The PDK used here is ASAP7 with modified .lib files: the timing, capacitance and power values were changed, while the .lef, .gds and wire RC files are unchanged. All results below are for the modified .lib, and differ from what the original PDK gives.

## src/rtl/lz_pkg.sv

```systemverilog
// Shared definitions for the leading-zero normalization datapath.
// Holds the denormalizer state type and the count-width helper used by encoder and denormalizer.
package lz_pkg;

    typedef enum logic [1:0] {
        IDLE,
        SHIFT,
        DONE
    } lz_dn_state_t;

    // A count of w leading zeros (an all-zero word) needs one bit more than $clog2(w).
    function automatic int lz_cnt_width(input int w);
        return $clog2(w) + 1;
    endfunction

endpackage

```

## src/rtl/lz_shift_stage.sv

```systemverilog
// One conditional logarithmic shifter stage: right shift by 2^k with zero fill.
// Shift amounts that reach or exceed the word width clear the word rather than wrapping.
module lz_shift_stage #(
    parameter int DATA_WIDTH = 8,
    parameter int K_WIDTH    = 2
) (
    input  logic [DATA_WIDTH-1:0] data,
    input  logic [K_WIDTH-1:0]    k,
    input  logic                  en,
    output logic [DATA_WIDTH-1:0] result
);

    logic [31:0] amount;

    always_comb begin
        amount = 32'd1 << k;
        result = data;
        if (en) begin
            if (amount >= 32'(DATA_WIDTH)) begin
                result = '0;
            end else begin
                result = data >> amount;
            end
        end
    end

endmodule

```

## src/rtl/lz_denormalizer.sv

```systemverilog
// Multi-cycle right shifter that undoes leading-zero normalization, one count bit per cycle.
// Requests and results use valid/ready handshakes; inconsistent requests are flagged on out_err.
module lz_denormalizer
    import lz_pkg::*;
#(
    parameter  int DATA_WIDTH = 8,
    localparam int CNT_WIDTH  = lz_cnt_width(DATA_WIDTH)
) (
    input  logic                  clk,
    input  logic                  rst_n,
    input  logic                  in_valid,
    output logic                  in_ready,
    input  logic [DATA_WIDTH-1:0] in_norm,
    input  logic [CNT_WIDTH-1:0]  in_cnt,
    output logic                  out_valid,
    input  logic                  out_ready,
    output logic [DATA_WIDTH-1:0] out_data,
    output logic                  out_err
);

    localparam int                  K_WIDTH = $clog2(CNT_WIDTH);
    localparam logic [K_WIDTH-1:0]  LAST_K  = K_WIDTH'(CNT_WIDTH - 1);
    localparam logic [CNT_WIDTH-1:0] DW_CNT = CNT_WIDTH'(DATA_WIDTH);

    lz_dn_state_t          state_q;
    lz_dn_state_t          state_d;
    logic [DATA_WIDTH-1:0] shift_q;
    logic [DATA_WIDTH-1:0] stage_out;
    logic [CNT_WIDTH-1:0]  cnt_q;
    logic [K_WIDTH-1:0]    k_q;
    logic                  err_q;
    logic                  over_range;
    logic                  req_err;

    assign over_range = in_cnt > DW_CNT;
    assign req_err    = over_range || ((in_cnt < DW_CNT) && !in_norm[DATA_WIDTH-1]);

    // The count register is consumed LSB-first, so bit 0 always enables the current stage k.
    lz_shift_stage #(
        .DATA_WIDTH (DATA_WIDTH),
        .K_WIDTH    (K_WIDTH)
    ) u_stage (
        .data   (shift_q),
        .k      (k_q),
        .en     (cnt_q[0]),
        .result (stage_out)
    );

    always_ff @(posedge clk or negedge rst_n) begin
        if (!rst_n) begin
            state_q <= IDLE;
        end else begin
            state_q <= state_d;
        end
    end

    always_comb begin
        state_d = state_q;
        unique case (state_q)
            IDLE:    if (in_valid)        state_d = SHIFT;
            SHIFT:   if (k_q == LAST_K)   state_d = DONE;
            DONE:    if (out_ready)       state_d = IDLE;
            default:                      state_d = IDLE;
        endcase
    end

    // Out-of-range counts load zero so the result is zero regardless of which stages fire.
    always_ff @(posedge clk or negedge rst_n) begin
        if (!rst_n) begin
            shift_q <= '0;
            cnt_q   <= '0;
            k_q     <= '0;
            err_q   <= 1'b0;
        end else begin
            unique case (state_q)
                IDLE: begin
                    if (in_valid) begin
                        shift_q <= over_range ? '0 : in_norm;
                        cnt_q   <= in_cnt;
                        k_q     <= '0;
                        err_q   <= req_err;
                    end
                end
                SHIFT: begin
                    shift_q <= stage_out;
                    cnt_q   <= cnt_q >> 1;
                    k_q     <= (k_q == LAST_K) ? '0 : k_q + 1'b1;
                end
                default: begin
                end
            endcase
        end
    end

    assign in_ready  = (state_q == IDLE);
    assign out_valid = (state_q == DONE);
    assign out_data  = out_valid ? shift_q : '0;
    assign out_err   = out_valid & err_q;

endmodule
```

## config.mk

```make
export PLATFORM = asap7
export DESIGN_NAME = lz_denormalizer
export DESIGN_NICKNAME = d
export VERILOG_FILES = /design/src/rtl/lz_pkg.sv /design/src/rtl/lz_shift_stage.sv /design/src/rtl/lz_denormalizer.sv
export SDC_FILE = /design/constraint.sdc
export NUM_CORES = 1
export LEC_CHECK = 0
export BC_NLDM_LIB_FILES = /design/modified/asap7sc7p5t_AO_RVT_FF_nldm_211120.lib /design/modified/asap7sc7p5t_INVBUF_RVT_FF_nldm_220122.lib /design/modified/asap7sc7p5t_OA_RVT_FF_nldm_211120.lib /design/modified/asap7sc7p5t_SIMPLE_RVT_FF_nldm_211120.lib /design/modified/asap7sc7p5t_SEQ_RVT_FF_nldm_220123.lib
export BUFFER_PORTS_ARGS = -buffer_cell BUFx4_ASAP7_75t_R
export CORE_UTILIZATION = 61
export CORNER = BC
export CTS_BUF_LIST = BUFx8_ASAP7_75t_R
export DETAILED_ROUTE_END_ITERATION = 10
export HOLD_SLACK_MARGIN = 6.0
export PLACE_DENSITY = 0.88
export SLEW_MARGIN = 20
export SYNTH_ARGS = -nofsm -noshare
export SYNTH_HDL_FRONTEND = slang
export SYNTH_SLANG_ARGS = --single-unit
```

## constraint.sdc

```tcl
# times in ps, capacitances in fF
create_clock -name clk -period 255 [get_ports clk]
set_input_delay 0 -clock clk [delete_from_list [all_inputs] [get_ports clk]]
set_output_delay 0 -clock clk [all_outputs]
set_load 3 [all_outputs]
```

## asap7_excerpts/config.mk

```make
# From asap7/config.mk (excerpt)
# A value set with ?= is a default, which the design's own settings replace.
export DONT_USE_CELLS          = *x1p*_ASAP7* *xp*_ASAP7*
export DONT_USE_CELLS          += SDF* ICG*
export IO_PLACER_H             ?= M4
export IO_PLACER_V             ?= M5
export MIN_ROUTING_LAYER       ?= M2
export MIN_CLK_ROUTING_LAYER   ?= M4
export MAX_ROUTING_LAYER       ?= M7
```

## asap7_excerpts/tech.lef

```lef
# From asap7/lef/asap7_tech_1x_201209.lef (excerpt)
LAYER M1
  TYPE ROUTING ;
  DIRECTION VERTICAL ;
  PITCH 0.036 ;
  WIDTH 0.018 ;
END M1
LAYER M2
  TYPE ROUTING ;
  DIRECTION HORIZONTAL ;
  WIDTH 0.018 ;
  PITCH 0.045 0.036 ;
END M2
LAYER M3
  TYPE ROUTING ;
  DIRECTION VERTICAL ;
  PITCH 0.036 ;
  WIDTH 0.018 ;
END M3
LAYER M4
  TYPE ROUTING ;
  DIRECTION HORIZONTAL ;
  PITCH 0.048 ;
  WIDTH 0.024 ;
END M4
LAYER M5
  TYPE ROUTING ;
  DIRECTION VERTICAL ;
  PITCH 0.048 ;
  WIDTH 0.024 ;
END M5
LAYER M6
  TYPE ROUTING ;
  DIRECTION HORIZONTAL ;
  PITCH 0.064 ;
  WIDTH 0.032 ;
END M6
LAYER M7
  TYPE ROUTING ;
  DIRECTION VERTICAL ;
  PITCH 0.064 ;
  WIDTH 0.032 ;
  TYPE ROUTING ;
  DIRECTION VERTICAL ;
END M7
# From asap7/lef/asap7sc7p5t_28_R_1x_220121a.lef (excerpt)
SITE asap7sc7p5t
  CLASS CORE ;
  SIZE 0.054 BY 0.270 ;
END asap7sc7p5t
```

## asap7_excerpts/setRC.tcl

```tcl
# From asap7/setRC.tcl (excerpt)
# Resistance in kohm and capacitance in fF, per um of wire. Final timing uses extracted values instead.
set_layer_rc -layer M2 -resistance 4.62311E-02 -capacitance 1.84542E-01
set_layer_rc -layer M3 -resistance 3.63251E-02 -capacitance 1.53955E-01
set_layer_rc -layer M4 -resistance 2.03083E-02 -capacitance 1.89434E-01
set_layer_rc -layer M5 -resistance 1.93005E-02 -capacitance 1.71593E-01
set_layer_rc -layer M6 -resistance 1.18619E-02 -capacitance 1.76146E-01
set_layer_rc -layer M7 -resistance 1.25311E-02 -capacitance 1.47030E-01
set_wire_rc -signal -resistance 3.23151E-02 -capacitance 1.73323E-01
set_wire_rc -clock -resistance 5.13971E-02 -capacitance 1.44549E-01
```

## asap7_excerpts/modified/cells.lib

```liberty
/* Modified .lib (not the original ASAP7 values) */
/* An excerpt, not the whole library; the values are the modified ones that the flow read. It holds,
   for a selection of cell families, the type with the most instances after synthesis of run 1. It
   also covers part of the worst setup path after layout of run 1. Some of that path's arcs have
   their delay table, with only the index points near the path's slews and loads. The other tables
   are samples, cut to their first index points. Units and nominal conditions, the same in each
   file, are given once. Everything else is left out. */
/* /design/modified/asap7sc7p5t_AO_RVT_FF_nldm_211120.lib (modified) */
library (asap7sc7p5t_AO_RVT_FF_nldm_211120) {
  delay_model : table_lookup;
  capacitive_load_unit (1,ff);
  leakage_power_unit : "1pW";
  time_unit : "1ps";
  voltage_unit : "1V";
  nom_voltage : 0.77;
  lu_table_template (delay_template_7x7_x1) {
    variable_1 : input_net_transition;
    variable_2 : total_output_net_capacitance;
  }
  cell (AO21x1_ASAP7_75t_R) {
    area : 0.08748;
    leakage_power () {
      value : 182.074;
    }
    pin (Y) {
      direction : output;
      function : "(A1 * A2) + (B)";
      timing () {
        related_pin : "A1";
        timing_sense : positive_unate;
        timing_type : combinational;
        cell_rise (delay_template_7x7_x1) {
          index_1 ("5, 10, 20");
          index_2 ("0.72, 1.44");
          values ( \
            "9.47523, 11.2232", \
            "10.1499, 11.9007", \
            "11.2669, 13.0498" \
          );
        }
      }
    }
    pin (A1) {
      direction : input;
      capacitance : 0.564207;
      rise_capacitance : 0.564207;
      fall_capacitance : 0.556553;
    }
    pin (A2) {
      direction : input;
      capacitance : 0.577097;
      rise_capacitance : 0.577097;
      fall_capacitance : 0.576941;
    }
    pin (B) {
      direction : input;
      capacitance : 0.577361;
      rise_capacitance : 0.570404;
      fall_capacitance : 0.577361;
    }
  }
}
/* /design/modified/asap7sc7p5t_INVBUF_RVT_FF_nldm_220122.lib (modified) */
library (asap7sc7p5t_INVBUF_RVT_FF_nldm_211120) {
  lu_table_template (delay_template_7x7_x1) {
    variable_1 : input_net_transition;
    variable_2 : total_output_net_capacitance;
  }
  cell (BUFx4_ASAP7_75t_R) {
    area : 0.10206;
    pin (Y) {
      direction : output;
      function : "A";
      timing () {
        related_pin : "A";
        timing_sense : positive_unate;
        timing_type : combinational;
        cell_rise (delay_template_7x7_x1) {
          index_1 ("5, 10");
          index_2 ("2.88, 5.76");
          values ( \
            "13.0975, 15.0446", \
            "14.2298, 16.2236" \
          );
        }
      }
    }
    pin (A) {
      direction : input;
      capacitance : 0.459753;
      rise_capacitance : 0.459753;
      fall_capacitance : 0.459376;
    }
  }
  cell (BUFx6f_ASAP7_75t_R) {
    area : 0.1458;
    leakage_power () {
      value : 701.902;
    }
    pin (Y) {
      direction : output;
      function : "A";
    }
    pin (A) {
      direction : input;
      capacitance : 1.0532;
      rise_capacitance : 1.0532;
      fall_capacitance : 1.0504;
    }
  }
  cell (INVx1_ASAP7_75t_R) {
    area : 0.04374;
    leakage_power () {
      value : 73.0603;
    }
    pin (Y) {
      direction : output;
      function : "!A";
    }
    pin (A) {
      direction : input;
      capacitance : 0.533298;
      rise_capacitance : 0.533269;
      fall_capacitance : 0.533298;
    }
  }
  cell (INVx2_ASAP7_75t_R) {
    area : 0.05832;
    pin (Y) {
      direction : output;
      function : "!A";
      timing () {
        related_pin : "A";
        timing_sense : negative_unate;
        timing_type : combinational;
        cell_rise (delay_template_7x7_x1) {
          index_1 ("40, 80, 160");
          index_2 ("5.76, 11.52");
          values ( \
            "15.8701, 22.7575", \
            "21.3248, 30.6431", \
            "28.9397, 41.5382" \
          );
        }
      }
    }
    pin (A) {
      direction : input;
      capacitance : 1.02995;
      rise_capacitance : 1.0292;
      fall_capacitance : 1.02995;
    }
  }
}
/* /design/modified/asap7sc7p5t_OA_RVT_FF_nldm_211120.lib (modified) */
library (asap7sc7p5t_OA_RVT_FF_nldm_211120) {
  lu_table_template (delay_template_7x7_x1) {
    variable_1 : input_net_transition;
    variable_2 : total_output_net_capacitance;
  }
  power_lut_template (power_template_7x7_x1) {
    variable_1 : input_transition_time;
    variable_2 : total_output_net_capacitance;
  }
  cell (OA21x2_ASAP7_75t_R) {
    area : 0.10206;
    leakage_power () {
      value : 178.773;
    }
    pin (Y) {
      direction : output;
      function : "(A1 * B) + (A2 * B)";
      timing () {
        related_pin : "A1";
        timing_sense : positive_unate;
        timing_type : combinational;
        cell_rise (delay_template_7x7_x1) {
          index_1 ("5, 10, 20");
          index_2 ("1.44, 2.88, 5.76");
          values ( \
            "13.5709, 15.7666, 19.5278", \
            "14.839, 17.0352, 20.7934", \
            "17.2702, 19.4438, 23.1944" \
          );
        }
      }
      internal_power () {
        related_pin : "B";
        when : "(!A1 * A2)";
        rise_power (power_template_7x7_x1) {
          index_1 ("5, 10");
          index_2 ("1.44, 2.88, 5.76");
          values ( \
            "0.174669, 0.182752, 0.19176", \
            "0.169923, 0.17747, 0.186956" \
          );
        }
      }
    }
    pin (A1) {
      direction : input;
      capacitance : 0.575072;
      rise_capacitance : 0.567412;
      fall_capacitance : 0.575072;
    }
    pin (A2) {
      direction : input;
      capacitance : 0.603096;
      rise_capacitance : 0.603096;
      fall_capacitance : 0.603032;
    }
    pin (B) {
      direction : input;
      capacitance : 0.591779;
      rise_capacitance : 0.591779;
      fall_capacitance : 0.585204;
    }
  }
}
/* /design/modified/asap7sc7p5t_SIMPLE_RVT_FF_nldm_211120.lib (modified) */
library (asap7sc7p5t_SIMPLE_RVT_FF_nldm_250407) {
  lu_table_template (delay_template_7x7) {
    variable_1 : input_net_transition;
    variable_2 : total_output_net_capacitance;
  }
  power_lut_template (power_template_7x7) {
    variable_1 : input_transition_time;
    variable_2 : total_output_net_capacitance;
  }
  cell (AND3x1_ASAP7_75t_R) {
    area : 0.08748;
    cell_leakage_power : 154.758;
    leakage_power () {
      value : 154.758;
    }
    pin (Y) {
      direction : output;
      function : "(A * B * C)";
      timing () {
        related_pin : "B";
        timing_sense : positive_unate;
        timing_type : combinational;
        cell_rise (delay_template_7x7) {
          index_1 ("20, 40");
          index_2 ("0.72, 1.44, 2.88");
          values ( \
            "16.4466, 18.6402, 22.3885", \
            "18.7148, 20.9676, 24.8016" \
          );
        }
      }
      internal_power () {
        related_pin : "C";
        rise_power (power_template_7x7) {
          index_1 ("5, 10");
          index_2 ("0.72, 1.44, 2.88");
          values ( \
            "0.412822, 0.424033, 0.437562", \
            "0.40065, 0.411739, 0.42531" \
          );
        }
      }
    }
    pin (A) {
      direction : input;
      capacitance : 0.54879;
      rise_capacitance : 0.548034;
      fall_capacitance : 0.54879;
    }
    pin (B) {
      direction : input;
      capacitance : 0.514455;
      rise_capacitance : 0.514455;
      fall_capacitance : 0.505072;
    }
    pin (C) {
      direction : input;
      capacitance : 0.54215;
      rise_capacitance : 0.54215;
      fall_capacitance : 0.532122;
    }
  }
  cell (NAND2x1_ASAP7_75t_R) {
    area : 0.08748;
    cell_leakage_power : 165.032;
    leakage_power () {
      value : 165.032;
    }
    pin (Y) {
      direction : output;
      function : "(!A) + (!B)";
      timing () {
        related_pin : "A";
        timing_sense : negative_unate;
        timing_type : combinational;
        cell_rise (delay_template_7x7) {
          index_1 ("5, 10");
          index_2 ("0.72, 1.44, 2.88");
          values ( \
            "4.42032, 5.5616, 7.7801", \
            "5.35457, 6.50267, 8.73628" \
          );
        }
      }
    }
    pin (A) {
      direction : input;
      capacitance : 1.03582;
      rise_capacitance : 1.03582;
      fall_capacitance : 1.0035;
    }
    pin (B) {
      direction : input;
      capacitance : 1.03733;
      rise_capacitance : 1.03578;
      fall_capacitance : 1.03733;
    }
  }
  cell (NOR2x1_ASAP7_75t_R) {
    area : 0.08748;
    cell_leakage_power : 75.6903;
    leakage_power () {
      value : 75.6903;
    }
    pin (Y) {
      direction : output;
      function : "(!A * !B)";
      timing () {
        related_pin : "A";
        timing_sense : negative_unate;
        timing_type : combinational;
        cell_rise (delay_template_7x7) {
          index_1 ("5, 10");
          index_2 ("0.72, 1.44");
          values ( \
            "5.28561, 6.75721", \
            "6.23502, 7.75359" \
          );
        }
      }
    }
    pin (A) {
      direction : input;
      capacitance : 1.03497;
      rise_capacitance : 1.00011;
      fall_capacitance : 1.03497;
    }
    pin (B) {
      direction : input;
      capacitance : 1.04898;
      rise_capacitance : 1.04898;
      fall_capacitance : 1.04712;
    }
  }
  cell (OR2x2_ASAP7_75t_R) {
    area : 0.08748;
    cell_leakage_power : 145.247;
    leakage_power () {
      value : 145.247;
    }
    pin (Y) {
      direction : output;
      function : "(A) + (B)";
      timing () {
        related_pin : "A";
        timing_sense : positive_unate;
        timing_type : combinational;
        cell_rise (delay_template_7x7) {
          index_1 ("5, 10");
          index_2 ("1.44, 2.88, 5.76");
          values ( \
            "10.7128, 12.4793, 15.5933", \
            "11.8833, 13.6452, 16.7651" \
          );
        }
      }
    }
    pin (A) {
      direction : input;
      capacitance : 0.528189;
      rise_capacitance : 0.51659;
      fall_capacitance : 0.528189;
    }
    pin (B) {
      direction : input;
      capacitance : 0.526279;
      rise_capacitance : 0.526279;
      fall_capacitance : 0.525753;
    }
  }
  cell (TIEHIx1_ASAP7_75t_R) {
    area : 0.04374;
    cell_leakage_power : 1.6778;
    leakage_power () {
      value : 1.6778;
    }
    pin (H) {
      direction : output;
      function : "1";
    }
  }
}
/* /design/modified/asap7sc7p5t_SEQ_RVT_FF_nldm_220123.lib (modified) */
library (asap7sc7p5t_SEQ_RVT_FF_nldm_220123) {
  lu_table_template (delay_template_7x7) {
    variable_1 : input_net_transition;
    variable_2 : total_output_net_capacitance;
  }
  power_lut_template (passive_power_template_7x1) {
    variable_1 : input_transition_time;
  }
  cell (DFFASRHQNx1_ASAP7_75t_R) {
    area : 0.37908;
    leakage_power () {
      value : 390.876;
    }
    pin (QN) {
      direction : output;
      function : "IQN";
      timing () {
        related_pin : "CLK";
        timing_sense : non_unate;
        timing_type : rising_edge;
        cell_fall (delay_template_7x7) {
          index_1 ("5, 10");
          index_2 ("11.52, 23.04");
          values ( \
            "56.102, 77.7336", \
            "57.2989, 78.9118" \
          );
        }
      }
    }
    pin (CLK) {
      direction : input;
      capacitance : 0.483026;
      rise_capacitance : 0.483026;
      fall_capacitance : 0.48284;
      internal_power () {
        when : "(!D * !RESETN * !SETN * !QN)";
        rise_power (passive_power_template_7x1) {
          index_1 ("5, 10");
          values ( \
            "0.398055, 0.392295" \
          );
        }
      }
    }
    pin (D) {
      direction : input;
      capacitance : 0.598492;
      rise_capacitance : 0.598492;
      fall_capacitance : 0.595691;
    }
    pin (RESETN) {
      direction : input;
      capacitance : 0.770793;
      rise_capacitance : 0.770793;
      fall_capacitance : 0.768291;
    }
    pin (SETN) {
      direction : input;
      capacitance : 1.11788;
      rise_capacitance : 1.11563;
      fall_capacitance : 1.11788;
    }
    ff (IQN,IQNN) {
      clear : "!SETN";
      clocked_on : "CLK";
      next_state : "!D";
      preset : "!RESETN";
    }
  }
}
```

# results with the modified .lib
======== Word-level counts from Yosys, hierarchy flattened ========
Index checks and enable logic that the tools add are counted.
cells by class
  eq/ne operators ......................... 7
  $add $sub $neg .......................... 1
  reduce and logical (&&, ||, !) cells .... 9
  divide/modulo/power cells ............... 0
  multiply operators ...................... 0
  magnitude comparators ................... 3
  shifts and indexed selects .............. 2
  bitwise gates (word level) .............. 1
  muxes and demuxes ....................... 15
operator list
  cell                                                   number
  two-way mux 8 bit                                      5
  >= comparator 32 x 4 -> 1 bit, second input constant   1
  << shifter 1 x 2 -> 32 bit, first input constant       1
  right shift 8 x 32 -> 8 bit                            1
  one-hot mux 8 bit (2 select lines)                     1
  two-way mux 2 bit                                      5
  one-hot mux 4 bit (2 select lines)                     1
  inequality test 2 bit, second input constant           3
  one-hot mux 2 bit (3 select lines)                     1
  AND reduction 3 bit                                    2
  equality test 2 bit, second input constant             2
  greater-than comparator 4 bit, second input constant   1
  < comparator 4 bit, second input constant              1
  two-way mux 4 bit                                      1
  one-hot mux 2 bit (2 select lines)                     1
  AND reduction 2 bit                                    2
  adder 2 x 1 -> 2 bit, second input constant            1
  equality test 2 x 1 -> 1 bit, second input constant    1
  zero test 2 bit                                        1
  inequality test 2 x 1 -> 1 bit, second input constant  1
  nonzero test 2 bit                                     1
  AND 1 bit                                              1
  logical AND 1 bit                                      1
  zero test 1 bit                                        1
  logical OR 1 bit                                       1
word-level totals
  latch bits .............................. 0
  ROM bits ................................ 0
  bits of input ports ..................... 16
  memories kept ........................... 0
  word-level logic and storage cells ...... 43
  memory bits (writable) .................. 0
  output and inout bits ................... 11
  flip-flop bits (word level) ............. 17

======== Longest topological paths before layout ========
Gate-level depths: netlist of run 1.
  word-level depth ........................ 5
  gate-level depth with buffers ........... 6
  depth with buffers taken out ............ 4

======== Cells and area by module ========
A second synthesis of run 1 with hierarchy kept.
unflattened totals
  cell total of the unflattened synthesis .. 142
  area total of the unflattened synthesis .. 18.283 um^2
modules (own cells, without submodules)
  module           area an instance (um^2)  cells each  sequential area each (um^2)  times used
  lz_denormalizer  15.367                   113         6.444                        1
  lz_shift_stage   2.916                    29          0.000                        1

======== Worst setup path after synthesis of run 1 ========
No wires, ideal clock.
  kind .................................... reg2reg
  start point ............................. reg state_q[0]
  end point ............................... reg shift_q[0]
  arrival ................................. 96.3 ps
  path buffers ............................ 0
  setup time .............................. 11.3 ps
  stages on the path, launching flop included .. 5
  slack ................................... 147.3 ps
  clock period less this slack ............ 107.7 ps
  data required time ...................... 243.7 ps
  cell sequence ........................... DFFASRHQNx1 -> AND2x4 -> OA21x2 -> OA21x2 -> AO22x2
between the ends
  longest elaborated chain between the ends .. 3
  elaborated cells between the ends (all ways) .. 7
  those cells by class .................... eq/ne (3); mux (1); reduce/logical (3)
ends and longest elaborated chain
  element                                                                              RTL line               source
  start, declared                                                                      lz_denormalizer.sv:25  lz_dn_state_t state_q;
  start signal, assigned                                                               lz_denormalizer.sv:53  state_q <= state_d;
  equality test 2 x 1 -> 1 bit / zero test 2 bit (equally long branches)               lz_denormalizer.sv:75  unique case (state_q)
  inequality test 2 bit (no source line) / nonzero test 2 bit (equally long branches)  n/a
  AND reduction 3 bit (no source line)                                                 n/a
  end signal, assigned                                                                 lz_denormalizer.sv:78  shift_q <= over_range ? '0 : in_norm;
  end signal, assigned                                                                 lz_denormalizer.sv:85  shift_q <= stage_out;
  end, declared                                                                        lz_denormalizer.sv:27  logic [DATA_WIDTH-1:0] shift_q;
Parallel ways exist; a longest one is shown, timed or not.
A chain may end at the register's enable or synchronous reset.

======== Worst setup path in the final report of run 1 ========
  start point ............................. reg state_q[1]
  end point ............................... out out_data[4]
between the ends
  longest elaborated chain between the ends .. 2
ends and longest elaborated chain
  element              RTL line               source
  equality test 2 bit  lz_denormalizer.sv:96  assign out_valid = (state_q == DONE);
  two-way mux 8 bit    lz_denormalizer.sv:97  assign out_data = out_valid ? shift_q : '0;
  end, declared        lz_denormalizer.sv:17  output logic [DATA_WIDTH-1:0] out_data,
Every way passes these cells.

======== Cells and area after synthesis of run 1, for the excerpt's cell types ========
instances and area
  cell              number  total area (um^2)
  DFFASRHQNx1       17      6.444
  AND3x1            16      1.400
  INVx1             16      0.700
  OA21x2            11      1.123
  AO21x1            9       0.787
  NOR2x1            8       0.700
  NAND2x1           6       0.525
  BUFx6f            4       0.583
  OR2x2             2       0.175
  INVx2             1       0.058
  TIEHIx1           1       0.044
  other types (19)  42      5.161
  all cells         133     17.700

======== Cell delays on the worst setup path of the routed design of run 1 ========
With extracted wires. A load is pins plus wire; the timer also models wire resistance, so a delay can differ from the table's value at that load.
launch
  kind .................................... reg2out
  launch clock arrival .................... 23.9 ps
arcs
  cell         pins     transitions  input wire delay (ps)  input transition (ps)  load (fF)  cell delay (ps)
  DFFASRHQNx1  CLK->QN  rise->fall   0.0                    8.5                    15.79      63.9
  INVx2        A->Y     fall->rise   1.9                    72.4                   7.51       22.4
  AND3x1       B->Y     rise->rise   1.5                    30.9                   0.51       17.0
  BUFx4        A->Y     rise->rise   0.0                    7.5                    3.14       13.7
at the end point
  arrival ................................. 144.6 ps
  data required time ...................... 255.0 ps
  slack ................................... 110.4 ps

# results with the modified .lib
==> results of run 1 <==
-- sequential cells by signal, summed over array words and instances (netlist names) --
| name | count |
|---|---|
| cnt_q | 4 |
| err_q | 1 |
| k_q | 2 |
| shift_q | 8 |
| state_q | 2 |
-- routing by layer --
metal | routed length, um | vias up | share of wire [%]
M2 | 114 | 777 | 29
M6 | 0 | 0 | 0
M3 | 204 | 115 | 53
M7 | 0 | - | 0
M4 | 47 | 27 | 12
M5 | 22 | 0 | 5.7
M1 | - | 555 | -
-- kinds of logic after synthesis --
family / Yosys count
AO/OA/AOI/OAI: 45
buffers and inverters: 26
flip-flops: 17
AND/OR/NAND/NOR: 44
other: 1
-- power breakdown --
group          switching, mW  internal [mW]  leakage, nW
clock                 0.0348         0.0673         1.34
combinational          0.191          0.237         20.8
sequential            0.0781          0.209         4.00
-- metrics by stage --
step / hold slack (ps) / setup WS [ps] / instance area [sq um] / power, mW
2_1_floorplan: -13.2 / 147 / 18.4 / 0.670
3_3_place_gp: 8.59 / 117 / 21.2 / 0.683
3_5_place_dp: 8.38 / 116 / 21.2 / 0.691
4_1_cts: 7.16 / 112 / 23.0 / 0.808
5_1_grt: 7.66 / 106 / 23.0 / 0.840
6_report: 6.84 / 110 / 23.0 / 0.816
-- synth_stat cells (all sizes together) --
master	number
NOR3	1
DFFASRHQN	17
OR4	1
AO33	1
AOI21	1
TIEHI	1
AO21	9
OR3	1
AO22	11
NOR2	8
AO221	2
OAI21	2
OA211	1
NAND2	6
AND2	9
OA21	11
AO32	3
INV	18
OAI22	1
OR2	2
AOI22	3
AND3	16
BUF	8
-- area by class of cell --
type,instances,share of cell area (%)
inverter,18,3.62
timing repair buffer,42,16.6
tie,17,3.24
sequential,17,28.0
multi-input combinational,89,41.1
clock inverter,1,0.317
tap,38,4.82
clock buffer,3,2.28
-- worst max-delay path by stage --
stage,startpoint,to,cells after the start
2_1_floorplan,state_q[0]$_DFFE_PN0P_,shift_q[0]$_DFFE_PN0P_,4
3_3_place_gp,state_q[0]$_DFFE_PN0P_,shift_q[4]$_DFFE_PN0P_,3
3_5_place_dp,state_q[0]$_DFFE_PN0P_,shift_q[6]$_DFFE_PN0P_,3
4_1_cts,state_q[1]$_DFFE_PN0P_,out_err,4
5_1_grt,state_q[1]$_DFFE_PN0P_,out_err,4
6_report,state_q[1]$_DFFE_PN0P_,out_data[4],3
-- worst reg2reg max path, delay by kind of cell, from the launching register on --
family | cells | stage delay (ps)
compound gates | 2 | 49
flops | 1 | 58
simple gates | 1 | 25
==> flow_metrics.env, run 1 <==
export IMPL_status="finished clean"
export IMPL_syn_avg_cell_area_sq_um=0.133
export IMPL_root_buffer="BUFx8"
export IMPL_cts_tree="done"
export IMPL_n_antenna_cell=0
export IMPL_r2r_end="shift_q[6]$_DFFE_PN0P_"
export IMPL_synth_simple_area_share_pct=23.6
export IMPL_drc=0
export IMPL_die_w_um=7.39
export IMPL_fin_crit_sh_pct=56.7
export IMPL_synth_area_leaders="DFFASRHQNx1 36%, AND3x1 7.9%, OA21x2 6.3%"
export IMPL_grt_ovfl_total=0
export IMPL_cp_num_buf_inv=2
export IMPL_synth_comb_area_leader="compound AO/OA/AOI/OAI gates"
export IMPL_routed_wl_um=388
export IMPL_synth_top_cell_area_share_pct=36.4
export IMPL_cp_required_ps=255
export IMPL_critPathArrivalTime_ps=145
export IMPL_start_util_pct=64.5
export IMPL_mostFrequentLayoutCell="BUFx4"
export IMPL_die_y_um=7.39
export IMPL_rr_startpoint="state_q[0]$_DFFE_PN0P_"
export IMPL_final_util_pct=83.8
export IMPL_mostFrequentLayoutCells="26 x BUFx4, 17 x DFFASRHQNx1, 17 x TIEHIx1"
export IMPL_drive_gt1_share_pct=41.2
export IMPL_use_m4_pct=2.95
export IMPL_synth_area_sq_um=17.7
export IMPL_row_count=19
export IMPL_peakVddDrop_v=0.0185
export IMPL_core_area_sq_um=27.4
export IMPL_top_usage_layer="M2"
export IMPL_cp_end_kind="output pin"
export IMPL_drv_slew=0
export IMPL_dp_hpwl_um=278
export IMPL_finalSetupViolCount=0
export IMPL_drt_initial_drc_count=61
export IMPL_rsz0062_at_grt="false"
export IMPL_cts_resized_gates=0
export IMPL_slew_headroom_pct=74.2
export IMPL_clk_pin_slew_ps=8
export IMPL_multi_input_area_sq_um=9.43
export IMPL_min_period_ps=145
export IMPL_holdCritPathClass="input port to async pin"
export IMPL_grt_pass1_vias=1411
export IMPL_hold_viol_final=0
export IMPL_path_class="flop to output pin"
export IMPL_maxCapViolCount=0
export IMPL_cts_sinks=17
export IMPL_cp_max_fo=19
export IMPL_gp_congestion=0.512
export IMPL_grt_max_degree=20
export IMPL_startpoint_type="flop"
export IMPL_use_m2_pct=20.1
export IMPL_fin_cells=225
export IMPL_clk_path_buf_depth=2
export IMPL_nets=204
export IMPL_viasPerCell=6.55
export IMPL_rrSetupSlack_ps=112
export IMPL_cts_made_buffers=3
export IMPL_use_m3_pct=20.0
export IMPL_critical_path_top_delay_family="flip-flops"
export IMPL_wl_per_cell_um=1.72
export IMPL_grt_total_usage_pct=9.65
export IMPL_nFillCells=129
export IMPL_synth_area_leader_cell="DFFASRHQNx1"
export IMPL_cts_hold_buf=16
export IMPL_die_area_sq_um=54.6
export IMPL_ff_latch_area_sq_um=6.44
export IMPL_fin_skew_ps=1.16
export IMPL_synthXorXnorAreaFrac_pct=0
export IMPL_p_leak_nw=26.1
export IMPL_ctsHtreeMaxLevel=1
export IMPL_synth_compound_area_share_pct=29.7
export IMPL_postCtsSetupBuffers=0
export IMPL_slowest_delay_ps=64
export IMPL_finalSetupTns_ps=0
export IMPL_ys_seq_elements=17
export IMPL_area_growth_pct=29.8
export IMPL_synth_distinct_cells=30
export IMPL_fmax_mhz=6910
export IMPL_synthAdderAreaFrac_pct=0
export IMPL_yosys_warnings=1
export IMPL_vias=1474
export IMPL_port_buffers=26
export IMPL_synthCells=133
export IMPL_firstDrtPassIters=4
export IMPL_reg2regPathDepth=3
export IMPL_slowest_stage="DFFASRHQNx1"
export IMPL_antenna_left=0
export IMPL_pin_count=27
export IMPL_worstMarginPinSlew_ps=82.6
export IMPL_place_inst=205
export IMPL_grt_pass1_wl_um=627
export IMPL_synth_seq_area_share_pct=36.4
export IMPL_crit_chain="INVx2 -> AND3x1 -> BUFx4"
export IMPL_powerDensity_nw_per_um2=35500
export IMPL_clk_latency_ps=24
Note: power is estimated with default switching activity, not from simulation.
==> inputs of run 2 (changes only) <==
Settings changed: CORE_UTILIZATION 61 to 52, PLACE_DENSITY 0.88 to 0.8.
Clock period 255 ps to 120 ps, I/O delays scaled along.
# results with the modified .lib
==> run 2 against run 1 <==
Count of clock-buffer cells in the layout is the same; register-to-register slack lost 110 ps; sequential share of layout area shrank 1.3 points; worst hold slack lost 0.72 ps; via count shrank 1.4%; combinational power grew to 2.6 times the previous value; total power grew 130%; critical path type is now flop to flop; critical endpoint is now shift_q[2]$_DFFE_PN0P_.
==> flow_metrics.env, run 2 (same netlist as run 1, synthesis figures left out) <==
export IMPL_cp_max_fo=9
export IMPL_dp_hpwl_um=285
export IMPL_ctsHtreeMaxLevel=1
export IMPL_gp_congestion=0.464
export IMPL_port_buffers=26
export IMPL_start_util_pct=54.0
export IMPL_viasPerCell=6.05
export IMPL_n_antenna_cell=0
export IMPL_drt_initial_drc_count=27
export IMPL_hold_start="in_norm[6]"
export IMPL_highest_layer="M5"
export IMPL_r2r_end="shift_q[2]$_DFFE_PN0P_"
export IMPL_core_area_sq_um=32.8
export IMPL_worstMarginPinSlew_ps=40.5
export IMPL_holdCritPathClass="input port to flop"
export IMPL_die_y_um=7.83
export IMPL_finalSetupViolCount=0
export IMPL_clk_pin_slew_ps=8
export IMPL_switchingPower_mw=0.642
export IMPL_pre_cts_slack_ps=6.36
export IMPL_place_inst=219
export IMPL_final_util_pct=73.5
export IMPL_die_w_um=7.83
export IMPL_drc=0
export IMPL_largest_register="shift_q"
export IMPL_critPathLaunch="state_q[0]$_DFFE_PN0P_"
export IMPL_path_class="flop to flop"
export IMPL_p_clk_share_pct=11.1
export IMPL_pwr_share_comb_pct=60.6
export IMPL_hold_viol_final=0
export IMPL_reg2regPathDepth=5
export IMPL_fin_crit_sh_pct=96.2
export IMPL_grt_pass1_wl_um=594
export IMPL_internal_power_mw=1.21
export IMPL_cp_end_kind="flop"
export IMPL_routed_wl_um=360
export IMPL_cts_tree="done"
export IMPL_pin_count=27
export IMPL_mostFrequentLayoutCells="26 x BUFx4, 17 x INVx1, 17 x DFFASRHQNx1, 17 x TIEHIx1, 17 x BUFx2"
export IMPL_critPathArrivalTime_ps=128
export IMPL_grt_total_usage_pct=7.68
export IMPL_peakVddDrop_v=0.0456
export IMPL_route_m4_wl_um=34
export IMPL_clk_path_buf_depth=2
export IMPL_wl_per_cell_um=1.50
export IMPL_largest_reg_flops=8
export IMPL_root_buffer="BUFx8"
export IMPL_die_area_sq_um=61.4
export IMPL_clk_latency_ps=24
export IMPL_whs_endpoint="shift_q[6]$_DFFE_PN0P_"
export IMPL_setup_slack_ps=4.61
export IMPL_route_m3_wl_um=194
export IMPL_startpoint_type="flop"
export IMPL_finalSetupTns_ps=0
export IMPL_mostFrequentLayoutCell="BUFx4"
export IMPL_postCtsSetupBuffers=0
export IMPL_cts_made_buffers=3
export IMPL_grt_max_degree=20
export IMPL_powerDensity_nw_per_um2=77100
export IMPL_drv_slew=0
export IMPL_grt_pass1_vias=1360
export IMPL_area_growth_pct=36.0
export IMPL_netSwitchingFraction_pct=34.6
export IMPL_min_period_ps=115
export IMPL_antenna_left=0
export IMPL_p_leak_nw=28.5
export IMPL_nets=215
export IMPL_row_count=21
export IMPL_rr_startpoint="state_q[0]$_DFFE_PN0P_"
export IMPL_hold_depth=3
export IMPL_seqPwrFrac_pct=28.2
export IMPL_rrSetupSlack_ps=5
export IMPL_cp_required_ps=133
export IMPL_rsz0062_at_grt="false"
export IMPL_holdWs_ps=6.13
export IMPL_cts_sinks=17
export IMPL_routedLengthm2_um=116
export IMPL_vias=1453
export IMPL_status="finished clean"
export IMPL_slew_headroom_pct=87.3
export IMPL_firstDrtPassIters=2
export IMPL_top_regs="shift_q: 8 flops, cnt_q: 4 flops"
export IMPL_fmax_mhz=8670
export IMPL_fin_cells=240
export IMPL_drive_gt1_share_pct=43.9
export IMPL_maxCapViolCount=0
export IMPL_fin_skew_ps=0.762
export IMPL_grt_ovfl_total=0
-- run 2: changes by cell type in the layout (fill, tap and decap cells not counted), sizes merged --
cell | previous run | this run
BUF | 45 | 56
-- run 2: per-stage QoR --
| step | power [mW] | cell area, sq um |
|---|---|---|
| 2_1_floorplan | 1.42 | 18.4 |
| 4_1_cts | 1.85 | 24.1 |
| 6_report | 1.86 | 24.1 |
| 3_3_place_gp | 1.58 | 22.3 |
| 3_5_place_dp | 1.59 | 22.3 |
| 5_1_grt | 1.91 | 24.1 |
-- run 2: cell type report --
class | count | area (sq um)
clock buffers | 3 | 0.525
fillers | 177 | 8.69
clock inverters | 1 | 0.0437
repair buffers | 53 | 4.83
well taps | 42 | 1.22
multi-input cells | 89 | 9.43
tie cells | 17 | 0.744
inverters | 18 | 0.831
flip-flops and latches | 17 | 6.44
-- run 2: power groups by stage --
stage,sequential (mW),clock [mW],combinational (mW)
2_1_floorplan,0.518,0,0.907
3_3_place_gp,0.525,0,1.05
3_5_place_dp,0.528,0,1.07
4_1_cts,0.524,0.207,1.12
5_1_grt,0.530,0.213,1.17
6_report,0.524,0.207,1.13
-- run 2: worst max-delay path: stages, from the launching register on --
cell         delay [ps]
DFFASRHQNx1          44
INVx3                10
BUFx3                13
AO22x1               13
OA21x2               12
AO22x2               11
-- run 2: repair_timing --
action / 4_1_cts / 5_1_grt
hold endpoints to repair: 26 / 0
endpoints found under the setup margin: 0 / 0
resized for setup: 0 / 0
hold buffers: 17 / 0
-- run 2: worst max-delay path by stage --
| stage | slack, ps | to | depth (start not counted) |
|---|---|---|---|
| final | 5 | shift_q[2]$_DFFE_PN0P_ | 5 |
| after global routing | 1 | shift_q[3]$_DFFE_PN0P_ | 5 |
| after CTS | 5 | shift_q[2]$_DFFE_PN0P_ | 5 |
| after detailed placement | 6 | shift_q[2]$_DFFE_PN0P_ | 5 |
| after global placement | 9 | shift_q[3]$_DFFE_PN0P_ | 5 |
| after floorplan | 12 | shift_q[0]$_DFFE_PN0P_ | 4 |
-- run 2: routing by layer --
| metal | vias up | global-route usage (%) |
|---|---|---|
| M6 | 0 | 0 |
| M4 | 21 | 2.22 |
| M5 | 0 | 2.38 |
| M2 | 777 | 15.7 |
| M7 | - | 0 |
| M1 | 577 | - |
| M3 | 78 | 17.0 |
==> inputs of run 3 (changes only) <==
Settings changed: CELL_PAD_IN_SITES_DETAIL_PLACEMENT set to 1, CELL_PAD_IN_SITES_GLOBAL_PLACEMENT set to 2, CORE_UTILIZATION 52 to 33, GPL_ROUTABILITY_DRIVEN set to 0, PLACE_DENSITY 0.8 to unset, PLACE_DENSITY_LB_ADDON set to 0.1.
# results with the modified .lib
==> run 3 against run 2 <==
Combinational power down 4%; sequential power up 2%; clock power up 5%; sequential share of layout area down 0.16 points; count of clock-buffer cells in the layout unchanged; register-to-register slack better by 3 ps; design area up 0.61%; critical endpoint is now out_err; non-clock buffer count down 2; largest power group unchanged; core utilization down 26 points; first-iteration DRC count up 85%; via count up 1.5%.
==> flow_metrics.env, run 3 (same netlist as run 1, synthesis figures left out) <==
export IMPL_top_regs="shift_q: 8 flops, cnt_q: 4 flops"
export IMPL_grt_pass1_wl_um=681
export IMPL_area_growth_pct=36.8
export IMPL_routed_wl_um=424
export IMPL_wl_per_cell_um=1.71
export IMPL_largest_register="shift_q"
export IMPL_slowest_delay_ps=43
export IMPL_cts_made_buffers=3
export IMPL_peakVddDrop_v=0.0118
export IMPL_status="finished clean"
export IMPL_slew_headroom_pct=86.5
export IMPL_route_m3_wl_um=206
export IMPL_core_area_sq_um=51.2
export IMPL_cp_end_kind="output pin"
export IMPL_cts_sinks=17
export IMPL_fin_crit_sh_pct=96.4
export IMPL_route_m4_wl_um=27
export IMPL_clk_pin_slew_ps=8
export IMPL_finalSetupTns_ps=0
export IMPL_reg2regPathDepth=5
export IMPL_p_leak_nw=28.3
export IMPL_die_w_um=9.32
export IMPL_rsz0062_at_grt="false"
export IMPL_startpoint_type="flop"
export IMPL_row_count=26
export IMPL_drv_slew=0
export IMPL_largest_reg_flops=8
export IMPL_slowest_stage="DFFASRHQNx1"
export IMPL_drive_gt1_share_pct=43.9
export IMPL_min_period_ps=116
export IMPL_powerDensity_nw_per_um2=75700
export IMPL_drt_initial_drc_count=50
export IMPL_nets=213
export IMPL_dpl_instance_area_sq_um=22.4
export IMPL_worstMarginPinSlew_ps=43.0
export IMPL_grt_pass1_vias=1433
export IMPL_vias=1475
export IMPL_fin_skew_ps=0.861
export IMPL_start_util_pct=34.6
export IMPL_rr_startpoint="state_q[0]$_DFFE_PN0P_"
export IMPL_path_class="flop to output pin"
export IMPL_finalSetupViolCount=0
export IMPL_grt_ovfl_total=0
export IMPL_fin_area_sq_um=24.2
export IMPL_crit_chain="BUFx3 -> NAND2x1 -> NOR2x1 -> BUFx4"
export IMPL_n_antenna_cell=0
export IMPL_port_buffers=26
export IMPL_postCtsSetupBuffers=0
export IMPL_maxCapViolCount=0
export IMPL_cts_tree="done"
export IMPL_cp_max_fo=9
export IMPL_firstDrtPassIters=2
export IMPL_holdCritPathClass="input port to async pin"
export IMPL_cp_num_buf_inv=2
export IMPL_ctsHtreeMaxLevel=1
export IMPL_clk_latency_ps=24
export IMPL_die_area_sq_um=86.9
export IMPL_cp_required_ps=120
export IMPL_critPathArrivalTime_ps=116
export IMPL_grt_max_degree=20
export IMPL_routedLengthm2_um=173
export IMPL_critical_path_top_delay_family="flip-flops"
export IMPL_r2r_end="shift_q[3]$_DFFE_PN0P_"
export IMPL_rrSetupSlack_ps=7
export IMPL_fmax_mhz=8650
export IMPL_pin_count=27
export IMPL_viasPerCell=5.95
export IMPL_mostFrequentLayoutCell="BUFx4"
export IMPL_clk_path_buf_depth=2
export IMPL_drc=0
export IMPL_antenna_left=0
export IMPL_grt_total_usage_pct=6.11
export IMPL_mostFrequentLayoutCells="26 x BUFx4, 17 x DFFASRHQNx1, 17 x TIEHIx1, 17 x BUFx2"
export IMPL_cts_resized_gates=0
export IMPL_hold_viol_final=0
export IMPL_dp_hpwl_um=329
export IMPL_root_buffer="BUFx8"
export IMPL_die_y_um=9.32
-- run 3: cell count changes in the layout (fill, tap and decap cells not counted), sizes merged --
cell,change
BUF,-2
-- run 3: per-stage QoR --
| step | util [%] | hold slack, ps | cells | setup slack [ps] | power (mW) |
|---|---|---|---|---|---|
| CTS | 47.3 | 7.19 | 248 | 4.50 | 1.84 |
| detailed placement | 43.7 | 8.26 | 227 | 8.47 | 1.58 |
| floorplan | - | -13.2 | 149 | 12.3 | 1.42 |
| finish | 47.3 | 6.76 | 248 | 4.37 | 1.83 |
| global route | 47.3 | 7.80 | 248 | 1.17 | 1.90 |
| global placement | 43.7 | 8.11 | 227 | 10.2 | 1.57 |
-- run 3: timing repair --
action                     4_1_cts  5_1_grt
hold buffers                    17        0
setup endpoints to repair        0        0
hold endpoints to repair        27        0
-- run 3: worst max-delay path by stage --
stage,from,endpoint,cells past startpoint
2_1_floorplan,state_q[0]$_DFFE_PN0P_,shift_q[0]$_DFFE_PN0P_,4
3_3_place_gp,k_q[1]$_DFFE_PN0P_,shift_q[2]$_DFFE_PN0P_,4
3_5_place_dp,state_q[0]$_DFFE_PN0P_,shift_q[2]$_DFFE_PN0P_,5
4_1_cts,state_q[0]$_DFFE_PN0P_,out_err,4
5_1_grt,state_q[0]$_DFFE_PN0P_,out_err,4
6_report,state_q[0]$_DFFE_PN0P_,out_err,4
-- run 3: final cells by class --
class	count	area (sq um)
sequential	17	6.44
fill	370	27.0
timing repair buffer	51	4.65
clock inverter	1	0.0729
tie	17	0.744
tap	52	1.52
clock buffer	3	0.525
inverter	18	0.831
multi-input combinational	89	9.43
-- run 3: per-layer routing --
| metal | up-vias | track usage [%] | part of all wire (%) |
|---|---|---|---|
| M4 | 17 | 1.17 | 6.4 |
| M5 | 0 | 2.10 | 4.0 |
| M1 | 573 | - | - |
| M6 | 0 | 0 | 0 |
| M7 | - | 0 | 0 |
| M3 | 80 | 12.1 | 49 |
| M2 | 805 | 14.4 | 41 |
-- run 3: where the power goes --
part           total [mW]  internal, mW  switching, mW
registers           0.537         0.443         0.0936
logic                1.08         0.595          0.482
clock network       0.218         0.143         0.0749
total                1.83          1.18          0.650
-- run 3: worst register-to-register path, delay by kind of cell (launching register included) --
family / cells / stage delay, ps
flops: 1 / 43
compound gates: 3 / 37
buf+inv: 2 / 22
